File: src/rtl/button_events.sv
// button_events: turns a debounced, clk-synchronous button level into
// single-cycle event pulses (press, release, click, double click, long press,
// optional auto-repeat) plus a busy flag.
//
// Optional feature: define BUTTON_EVENTS_REPEAT_EN to build the auto-repeat
// logic. Without it repeat_pulse is tied low and count holds while in LONG.
//
// "release" and "repeat" are SystemVerilog keywords, so those two pulses are
// named release_pulse and repeat_pulse.
module button_events #(
  parameter int unsigned LONG_LIMIT   = 12000000,
  parameter int unsigned DOUBLE_LIMIT = 3600000,
  parameter int unsigned REPEAT_LIMIT = 1200000,
  parameter int          CNT_SIZE     = 24
) (
  input  logic clk,
  input  logic reset,
  input  logic switch_in,
  output logic press,
  output logic release_pulse,
  output logic click,
  output logic double_click,
  output logic long_press,
  output logic repeat_pulse,
  output logic busy
);

  typedef enum logic [2:0] {
    IDLE,
    PRESSED,
    LONG,
    WAIT2,
    PRESSED2
  } state_t;

`ifdef BUTTON_EVENTS_REPEAT_EN
  localparam bit REPEAT_EN = 1'b1;
`else
  localparam bit REPEAT_EN = 1'b0;
`endif

  // Terminal counts: a timed state fires when count reaches limit-1.
  localparam logic [CNT_SIZE-1:0] LONG_END   = CNT_SIZE'(LONG_LIMIT - 1);
  localparam logic [CNT_SIZE-1:0] DOUBLE_END = CNT_SIZE'(DOUBLE_LIMIT - 1);
  localparam logic [CNT_SIZE-1:0] REPEAT_END = CNT_SIZE'(REPEAT_LIMIT - 1);
  localparam logic [CNT_SIZE-1:0] CNT_ONE    = CNT_SIZE'(1);

  state_t              state_q, state_d;
  logic [CNT_SIZE-1:0] count_q, count_d;
  logic                press_d, release_d, click_d, double_d, long_d, repeat_d;

  // Next-state, next-count and next-pulse decode; switch_in takes priority
  // over every timeout so a release/press on the limit edge wins.
  always_comb begin
    // NOTE: every signal assigned here gets a default first, so no path can
    // leave one unassigned and infer a latch.
    state_d   = state_q;
    count_d   = count_q;
    press_d   = 1'b0;
    release_d = 1'b0;
    click_d   = 1'b0;
    double_d  = 1'b0;
    long_d    = 1'b0;
    repeat_d  = 1'b0;

    unique case (state_q)
      IDLE: begin
        if (switch_in) begin
          state_d = PRESSED;
          press_d = 1'b1;
        end
      end

      PRESSED: begin
        count_d = count_q + CNT_ONE;
        if (!switch_in) begin
          state_d   = WAIT2;
          release_d = 1'b1;
        end else if (count_q == LONG_END) begin
          state_d = LONG;
          long_d  = 1'b1;
        end
      end

      LONG: begin
        if (!switch_in) begin
          state_d   = IDLE;
          release_d = 1'b1;
        end else if (REPEAT_EN) begin
          // Repeat restarts the period without leaving the state.
          if (count_q == REPEAT_END) begin
            repeat_d = 1'b1;
            count_d  = '0;
          end else begin
            count_d = count_q + CNT_ONE;
          end
        end
      end

      WAIT2: begin
        count_d = count_q + CNT_ONE;
        if (switch_in) begin
          state_d = PRESSED2;
          press_d = 1'b1;
        end else if (count_q == DOUBLE_END) begin
          state_d = IDLE;
          click_d = 1'b1;
        end
      end

      PRESSED2: begin
        count_d = count_q + CNT_ONE;
        if (!switch_in) begin
          state_d   = IDLE;
          release_d = 1'b1;
          double_d  = 1'b1;
        end else if (count_q == LONG_END) begin
          // Held too long: the pending double click is dropped.
          state_d = LONG;
          long_d  = 1'b1;
        end
      end

      default: state_d = IDLE;
    endcase

    // Every state change starts the new state's timer from zero.
    if (state_d != state_q) count_d = '0;
  end

  // State, counter and registered outputs; reset aborts any gesture silently.
  always_ff @(posedge clk) begin
    // NOTE: sequential state uses non-blocking assignments so all flops
    // update together from the same pre-edge values.
    if (reset) begin
      state_q       <= IDLE;
      count_q       <= '0;
      press         <= 1'b0;
      release_pulse <= 1'b0;
      click         <= 1'b0;
      double_click  <= 1'b0;
      long_press    <= 1'b0;
      repeat_pulse  <= 1'b0;
      busy          <= 1'b0;
    end else begin
      state_q       <= state_d;
      count_q       <= count_d;
      press         <= press_d;
      release_pulse <= release_d;
      click         <= click_d;
      double_click  <= double_d;
      long_press    <= long_d;
      repeat_pulse  <= repeat_d;
      busy          <= (state_d != IDLE);
    end
  end

endmodule

File: config.mk
export PLATFORM = asap7
export DESIGN_NAME = button_events
export DESIGN_NICKNAME = d
export VERILOG_FILES = /design/src/rtl/button_events.sv
export SDC_FILE = /design/constraint.sdc
export NUM_CORES = 1
export LEC_CHECK = 0
export BUFFER_PORTS_ARGS = -buffer_cell BUFx4_ASAP7_75t_R
export CAP_MARGIN = 30
export CORE_ASPECT_RATIO = 1.1
export CORE_MARGIN = 3
export CORE_UTILIZATION = 30
export CORNER = TC
export DETAILED_ROUTE_END_ITERATION = 10
export PLACE_DENSITY = 0.47
export SETUP_SLACK_MARGIN = 40.0
export SYNTH_ARGS = -nofsm -noshare
export SYNTH_HDL_FRONTEND = slang
export SYNTH_SLANG_ARGS = --single-unit
File: constraint.sdc
# times in ps, capacitances in fF
create_clock -name clk -period 340 [get_ports clk]
set_input_delay 51 -clock clk [delete_from_list [all_inputs] [get_ports clk]]
set_output_delay 51 -clock clk [all_outputs]
set_load 1 [all_outputs]
==> flow_metrics.tcl, run 1 <==
set metrics [dict create \
    grt_max_degree 13 \
    syn_avg_cell_area_sq_um 0.129 \
    crit_family "simple AND/OR/NAND/NOR gates" \
    num_vias 1911 \
    setup_violations 0 \
    cp_num_buf_inv 0 \
    crit_chain "OR4x1, OR4x1, OR4x1, AO221x2, AND3x4, AND3x2" \
    drc 0 \
    synth_area_sq_um 25.5 \
    cp.required_ps 390 \
    die_area_sq_um 232 \
    fmax_ghz 3.36 \
    multiInputGateArea_sq_um 15.0 \
    layoutNonFillerInstCount 303 \
    setup.worst_path.class "reg -> reg" \
    gp_congestion 0.526 \
    hold_ws_ps 15.0 \
    drtIter0Drc 68 \
    hpwl_um 338 \
    maxCapViolCount 0 \
    die_h_um 15.7 \
    cts_buffers 5 \
    clock_sinks 33 \
    power.share.switching_pct 28.8 \
    min_period_ps 298 \
    critPathArrivalTime_ps 348 \
    maxSlewHeadroom_pct 75.5 \
    final_core_util_pct 39.0 \
    coreArea_sq_um 80.3 \
    drive_gt1_share_pct 43.8 \
    clkLatencyLatePin_ps 53 \
    tns_ps 0 \
    slowest_delay_ps 59 \
    final_antenna_net_count 0 \
    via_per_inst 6.31 \
    crit_top_cell "OR4x1" \
    p_leak_nw 30.2 \
    clock_skew_ps 5.66 \
    antenna-diode-count 0 \
    final.period_utilization_pct 87.5 \
    wire_per_inst_um 1.86 \
    power_frac_comb_pct 19.2 \
    cts_root_buffer "BUFx2" \
    grt_overflow 0 \
    grt_usage_pct 2.91 \
    hp-class "in -> reg" \
    finalMaxSlewViolations 0 \
    fin_nets 237 \
    rows 34 \
    fin_ws_ps 42.5 \
    portBuffers 8 \
    clk_pin_slew_ps 35 \
    synth_top_area_share_pct 37.8 \
    num-fill-cells 413 \
    grt_pass1_wl_um 864 \
    critical-path-slowest-cell "DFFHQNx1" \
    synth_cell_types 28 \
    wirelength_um 563 \
    status "completed" \
    switching_power_mw 0.0659 \
    start_util_pct 31.7 \
    irDropWorstVdd_uv 1320 \
    design_area_sq_um 31.3 \
    yosysWarnings 1 \
    die_w_um 14.8 \
    synth_top_cell_by_area "DFFHQNx1" \
    seq_area_sq_um 9.62 \
    path_max_fanout 6 \
    grt_setup_unrepaired "yes" \
    io_pins 10 \
    hold_violations 0 \
    pwr_density_cell_nw_per_um2 7310 \
    cts-htree-levels 2 \
    endpoint_kind "flop" \
    dpl_cell_area_sq_um 28.6 \
    total_power_mw 0.229 \
    grt_pass1_vias 1711 \
    clkPwrFrac_pct 28.4 \
    drtPass1Iterations 2 \
    clockBufferDepth 2 \
    worstMarginPinSlew_ps 78.5 \
    cts_tree "built" \
    synthToLayoutAreaGrowth_pct 23.1 \
    p_seq_share_pct 52.4 \
    syn_nets 200 \
    ys_top_cells_by_area "DFFHQNx1 (38%), OR4x1 (6.0%), AND3x2 (5.6%)" \
    seq_area_frac_synth_pct 37.8 \
    internal_power_mw 0.163 \
    place_ws_ps 22.8 \
    dp.cells 276 \
    setup.worst_path.start_class "flop" \
    synthesis.instances 197 \
    ys_seq_elements 33 \
]
==> final timing paths <==
path	startpoint	end	slack (ps)	cells past startpoint
worst max-delay path	count_q[18]	count_q[12]	42	6
worst min-delay path	reset	state_q[1]	15	2
worst min register to register	state_q[2]	press	75	1
worst max register to register	count_q[18]	count_q[12]	42	6
==> cells by family after synthesis <==
family | synth area share, %
simple gates | 34.5
buf+inv | 7.10
flops | 37.8
compound gates | 10.9
xor+xnor | 9.45
other cells | 0.172
==> final cells by class <==
type	count	share of cell area, %
Timing Repair Buffer	32	9.30
Clock inverter	1	0.233
Sequential cell	33	30.7
Tap cell	68	6.33
Tie cell	1	0.140
Multi-Input combinational cell	136	48.0
Inverter	25	3.53
Clock buffer	7	1.77
==> power groups by stage <==
stage / registers, mW / clock network, mW / logic (mW)
global placement: 0.126 / 0 / 0.0343
CTS: 0.120 / 0.0669 / 0.0432
finish: 0.120 / 0.0649 / 0.0440
floorplan: 0.126 / 0 / 0.0290
global route: 0.120 / 0.0705 / 0.0462
detailed placement: 0.126 / 0 / 0.0341
==> layer usage <==
layer | wire length [um] | GRT usage [%] | part of all wire [%] | vias to the layer above
M6 | 0 | 0 | 0 | 0
M5 | 12 | 0.857 | 2.1 | 0
M4 | 38 | 1.09 | 6.7 | 14
M1 | - | - | - | 778
M7 | 0 | 0 | 0 | -
M2 | 233 | 6.42 | 41 | 1040
M3 | 279 | 5.71 | 50 | 79
==> cells in the final DEF (no fill, tap or decap), drive strengths merged, types with 2 or more instances in the layout <==
| master | n |
|---|---|
| OR4 | 15 |
| OR5 | 4 |
| AND4 | 13 |
| XNOR2 | 7 |
| AO32 | 3 |
| AND3 | 21 |
| INV | 26 |
| AO21 | 9 |
| OR2 | 7 |
| NAND2 | 13 |
| OR3 | 13 |
| AO211 | 3 |
| DFFHQN | 33 |
| BUF | 39 |
| OAI21 | 5 |
| NOR2 | 3 |
| AO22 | 2 |
| XOR2 | 8 |
| OA21 | 2 |
| AND2 | 5 |
==> synth_stat cells <==
library cell  instances
INVx1                25
XOR2x2                8
OAI21x1               5
OR4x1                15
AND3x1                4
AOI21x1               1
OR3x1                13
NAND2x1              13
NOR2x1                3
AND2x2                5
OR5x1                 4
XNOR2x2               7
AO21x1                5
AND4x2                7
AO221x1               1
OR2x2                 7
AO211x2               2
AO22x1                2
BUFx3                 4
BUFx2                 5
AO21x2                1
AND3x2               14
AO32x1                3
OA21x2                2
OA211x2               1
TIELOx1               1
AND4x1                6
DFFHQNx1             33
==> flip-flops by register name, summed over array words and instances (netlist names) <==
name and flops:
press 1, busy 1, long_press 1, click 1, state_q 3, count_q 24
double_click 1, release_pulse 1
==> what timing repair did <==
| item | 4_1_cts | 5_1_grt |
|---|---|---|
| resized for setup | 6 | 0 |
| setup endpoints to repair | 24 | 25 |
| gates cloned | 6 | 1 |
| pin swaps | 9 | 5 |
| hold buffers | 0 | 0 |
| setup buffers | 6 | 6 |
No activity file was read; power rests on OpenSTA's default activity.
==> inputs of run 2 (changes only) <==
--- a/config.mk
+++ b/config.mk
@@ -7,12 +7,12 @@
 export LEC_CHECK = 0
 export BUFFER_PORTS_ARGS = -buffer_cell BUFx4_ASAP7_75t_R
 export CAP_MARGIN = 30
-export CORE_ASPECT_RATIO = 1.1
+export CORE_ASPECT_RATIO = 0.75
 export CORE_MARGIN = 3
-export CORE_UTILIZATION = 30
+export CORE_UTILIZATION = 50
 export CORNER = TC
 export DETAILED_ROUTE_END_ITERATION = 10
-export PLACE_DENSITY = 0.47
+export PLACE_DENSITY = 0.69
 export SETUP_SLACK_MARGIN = 40.0
 export SYNTH_ARGS = -nofsm -noshare
 export SYNTH_HDL_FRONTEND = slang
==> run 2 against run 1 <==
Against the previous run: count of clock-buffer cells in the layout grew 1; via count grew 2.6%; clock skew shrank 1.5 ps; hold slack gained 1.4 ps; power shrank 2.4%; largest power group unchanged.
==> flow_metrics.tcl, run 2 (synthesized netlist as in run 1, its figures left out) <==
set metrics [dict create \
    status "completed" \
    num_vias 1961 \
    grt_max_degree 13 \
    drive_gt1_share_pct 44.4 \
    critPathArrivalTime_ps 351 \
    grt_usage_pct 3.49 \
    clock_skew_ps 4.20 \
    regMostFlops "count_q" \
    drtPass1Iterations 3 \
    final_cell_mix "DFFHQNx1 (33), INVx1 (24), BUFx3 (22)" \
    grt_overflow 0 \
    reg.largest.list "count_q (24), state_q (3)" \
    coreArea_sq_um 46.5 \
    drc 0 \
    cts_tree "built" \
    internal_power_mw 0.162 \
    fin_nets 234 \
    clk_pin_slew_ps 29 \
    endpoint_kind "flop" \
    final_common_cell "DFFHQNx1" \
    die_area_sq_um 173 \
    maxSlewHeadroom_pct 76.2 \
    power.share.switching_pct 27.4 \
    die_w_um 14.2 \
    grt_setup_unrepaired "yes" \
    clkPwrFrac_pct 27.0 \
    min_period_ps 302 \
    wirelength_um 521 \
    rows 21 \
    largest_reg_flops 24 \
    setup.worst_path.start_class "flop" \
    design_area_sq_um 30.3 \
    clkLatencyLatePin_ps 51 \
    cts-htree-levels 2 \
    finalMaxSlewViolations 0 \
    worstMarginPinSlew_ps 76.1 \
    use_m4_pct 1.41 \
    die_h_um 12.2 \
    hpwl_um 347 \
    maxCapViolCount 0 \
    fmax_ghz 3.31 \
    setup.worst_path.class "reg -> reg" \
    hold_buffers 0 \
    final_antenna_net_count 0 \
    setup_violations 0 \
    portBuffers 8 \
    via_per_inst 7.16 \
    antenna-diode-count 0 \
    final.period_utilization_pct 88.7 \
    tns_ps 0 \
    num-fill-cells 255 \
    clockBufferDepth 2 \
    drtIter0Drc 57 \
    grt_pass1_vias 1729 \
    gr-usage-m2_pct 7.83 \
    p_leak_nw 29.9 \
    path_max_fanout 6 \
    pwr_density_cell_nw_per_um2 7380 \
    clock_sinks 33 \
    hold_violations 0 \
    cp.required_ps 389 \
    grt_pass1_wl_um 799 \
    start_util_pct 54.7 \
    irDropWorstVdd_uv 2360 \
    use_m3_pct 6.91 \
    p_seq_share_pct 53.7 \
    switching_power_mw 0.0612 \
    io_pins 10 \
    gp_congestion 0.525 \
    wire_per_inst_um 1.90 \
    cts_root_buffer "BUFx2" \
    cts_buffers 5 \
    power_frac_comb_pct 19.3 \
    hp-class "in -> reg" \
    grt_busiest_layer "M2" \
    synthToLayoutAreaGrowth_pct 19.0 \
    dpl_cell_area_sq_um 27.4 \
]
==> run 2: final cells by class <==
class                      count  area, sq um  share of cell area (%)
multi-input combinational    135         15.0                    49.4
sequential                    33         9.62                    31.8
timing repair buffer          30         2.74                    9.05
tap                           42         1.22                    4.04
inverter                      25         1.11                    3.66
clock buffer                   8        0.583                    1.93
tie                            1       0.0437                   0.144
==> run 2: power groups by stage <==
stage	combinational [mW]	clock (mW)	sequential [mW]
floorplan	0.0290	0	0.126
global placement	0.0337	0	0.126
detailed placement	0.0344	0	0.126
CTS	0.0384	0.0603	0.120
global route	0.0448	0.0647	0.120
finish	0.0431	0.0604	0.120
==> run 2: per-stage QoR <==
step                      power (mW)  hold slack, ps  std cells  util, %  worst slack (ps)
after global routing           0.230            11.9        274     65.1              34.4
after floorplan                0.155            46.9        197        -              42.2
final                          0.224            16.5        274     65.1              38.3
after global placement         0.159            67.9        245     58.9              25.2
after CTS                      0.219            16.0        264     62.5              40.4
after detailed placement       0.160            69.7        245     58.9              22.6
==> run 2: final timing paths <==
kind	from	endpoint	slack, ps	cells past startpoint
setup reg to reg	count_q[4]	count_q[6]	38	6
hold reg to reg	state_q[2]	press	71	1
hold / removal	reset	state_q[1]	16	2
setup / recovery	count_q[4]	count_q[6]	38	6
==> run 2: what timing repair did <==
action,4_1_cts,5_1_grt
resized for setup,2,8
setup buffers,9,6
cloned,2,4
pin swaps,0,11
endpoints found under the hold margin,0,0
endpoints found under the setup margin,24,24
==> run 2: worst max-delay path, cell delays in order, from the launching register on <==
cell	delay, ps
DFFHQNx1	62
OR4x1	42
OR3x1	35
OR4x1	52
AO32x2	49
AND3x4	38
AND3x2	20
==> run 2: routing by layer <==
metal	vias to the layer above	wire (um)
M1	769	-
M2	1054	216
M3	126	251
M4	12	44
M5	0	8
M6	0	0
M7	-	0
==> inputs of run 3 (changes only) <==
--- a/config.mk
+++ b/config.mk
@@ -7,8 +7,7 @@
 export LEC_CHECK = 0
 export BUFFER_PORTS_ARGS = -buffer_cell BUFx4_ASAP7_75t_R
 export CAP_MARGIN = 30
-export CORE_ASPECT_RATIO = 0.75
-export CORE_MARGIN = 3
+export CORE_MARGIN = 1
 export CORE_UTILIZATION = 50
 export CORNER = TC
 export DETAILED_ROUTE_END_ITERATION = 10
==> run 3 against run 2 <==
Against the previous run: sequential power barely moved; critical path depth did not move; highest routed layer unchanged; die area fell by 52%; global-route usage rose by 3.5 points; largest power group unchanged.
==> flow_metrics.tcl, run 3 (synthesized netlist as in run 1, its figures left out) <==
set metrics [dict create \
    clkPwrFrac_pct 31.8 \
    clk_pin_slew_ps 33 \
    grt_setup_unrepaired "yes" \
    die_w_um 9.14 \
    wirelength_um 516 \
    final.period_utilization_pct 88.6 \
    worstHoldStart "reset" \
    slowest_delay_ps 59 \
    rows 26 \
    crit_family "simple AND/OR/NAND/NOR gates" \
    die_area_sq_um 83.4 \
    final_antenna_net_count 0 \
    path_max_fanout 6 \
    hold_violations 0 \
    maxCapViolCount 0 \
    r2r-start "count_q[17]" \
    tns_ps 0 \
    drtPass1Iterations 4 \
    setup.worst_path.start_class "flop" \
    synthToLayoutAreaGrowth_pct 22.2 \
    largest_reg_flops 24 \
    cts-htree-levels 2 \
    drc 0 \
    hold_ws_ps 17.3 \
    die_h_um 9.14 \
    dp.cells 255 \
    final_common_cell "DFFHQNx1" \
    cp_num_buf_inv 0 \
    crit_start "count_q[17]" \
    cp.required_ps 388 \
    total_power_mw 0.239 \
    final_cell_mix "DFFHQNx1 (32), BUFx3 (27), INVx1 (23)" \
    start_util_pct 51.3 \
    status "completed" \
    hp-class "in -> reg" \
    coreArea_sq_um 49.7 \
    cts_root_buffer "BUFx2" \
    drtIter0Drc 13 \
    grt_overflow 0 \
    wire_per_inst_um 1.79 \
    crit_chain "OR4x1, OR4x1, OR4x1, AO32x1, AND3x4, AND4x2" \
    internal_power_mw 0.176 \
    worstMarginPinSlew_ps 78.0 \
    finalMaxSlewViolations 0 \
    clock_sinks 33 \
    hpwl_um 296 \
    clock_skew_ps 6.14 \
    clkLatencyLatePin_ps 53 \
    final_core_util_pct 62.7 \
    p_leak_nw 31.1 \
    fin_nets 239 \
    crit_top_cell "OR4x1" \
    io_pins 10 \
    switching_power_mw 0.0630 \
    maxSlewHeadroom_pct 75.6 \
    layoutNonFillerInstCount 289 \
    power_frac_comb_pct 18.0 \
    min_period_ps 301 \
    endpoint_kind "flop" \
    cts_buffers 5 \
    hold_buffers 0 \
    fmax_ghz 3.32 \
    grt_pass1_vias 1729 \
    num-fill-cells 274 \
    grt_usage_pct 6.96 \
    critical-path-slowest-cell "DFFHQNx1" \
    grt_pass1_wl_um 759 \
    setup_violations 0 \
    grt_max_degree 13 \
    p_seq_share_pct 50.2 \
    reg.largest.list "count_q (24), state_q (3)" \
    power.share.switching_pct 26.4 \
    num_vias 1999 \
    cts_tree "built" \
    irDropWorstVdd_uv 1610 \
    drive_gt1_share_pct 45.1 \
    setup.worst_path.class "reg -> reg" \
    clockBufferDepth 2 \
    pwr_density_cell_nw_per_um2 7690 \
    portBuffers 8 \
    antenna-diode-count 0 \
    via_per_inst 6.92 \
    regMostFlops "count_q" \
    critPathArrivalTime_ps 349 \
    gp_congestion 0.530 \
]
run 3: cell count changes in the layout (fill, tap and decap cells not counted), sizes merged:
cell and delta:
BUF +5
run 3: final timing paths:
kind | end | slack, ps | depth (start not counted)
worst max-delay path | count_q[8] | 39 | 6
worst min-delay path | state_q[1] | 17 | 2
worst max register to register | count_q[8] | 39 | 6
worst min register to register | count_q[8] | 77 | 2
run 3: repair_timing:
action	CTS	global route
gates resized for setup	2	6
setup buffers	9	11
pin swaps	2	13
cloned	2	4
setup endpoints to repair	24	24
run 3: area by class of cell:
cell class                      instances  area (sq um)  share of cell area, %
Clock buffer                            8         0.802                   2.58
Inverter                               25          1.12                   3.61
Multi-Input combinational cell        135          14.8                   47.6
Sequential cell                        33          9.64                   31.0
Tap cell                               52          1.52                   4.87
Tie cell                                1        0.0437                  0.141
Timing Repair Buffer                   35          3.18                   10.2
run 3: power by group through the flow:
stage | clock network (mW) | logic, mW | registers [mW]
3_3_place_gp | 0 | 0.0332 | 0.126
2_1_floorplan | 0 | 0.0290 | 0.126
3_5_place_dp | 0 | 0.0338 | 0.126
6_report | 0.0759 | 0.0431 | 0.120
5_1_grt | 0.0793 | 0.0446 | 0.120
4_1_cts | 0.0765 | 0.0386 | 0.120
run 3: worst register-to-register path: stages, from the launching register on:
cell and delay, ps:
DFFHQNx1 59, OR4x1 41, OR4x1 37, OR4x1 53, AO32x1 48, AND3x4 39
AND4x2 21
run 3: per-layer routing:
layer	vias to the layer above	track usage (%)	share of wire, %	routed length, um
M3	143	13.9	50	260
M7	-	0	0	0
M2	1057	14.8	36	186
M1	779	-	-	-
M4	20	2.49	11	55
M6	0	0	0	0
M5	0	2.55	2.7	14
run 3: through the flow:
| step | worst slack [ps] | instance area [sq um] |
|---|---|---|
| 2_1_floorplan | 42.2 | 25.5 |
| 4_1_cts | 39.5 | 29.6 |
| 3_3_place_gp | 24.8 | 27.7 |
| 5_1_grt | 34.6 | 31.1 |
| 6_report | 38.9 | 31.1 |
| 3_5_place_dp | 21.9 | 27.7 |
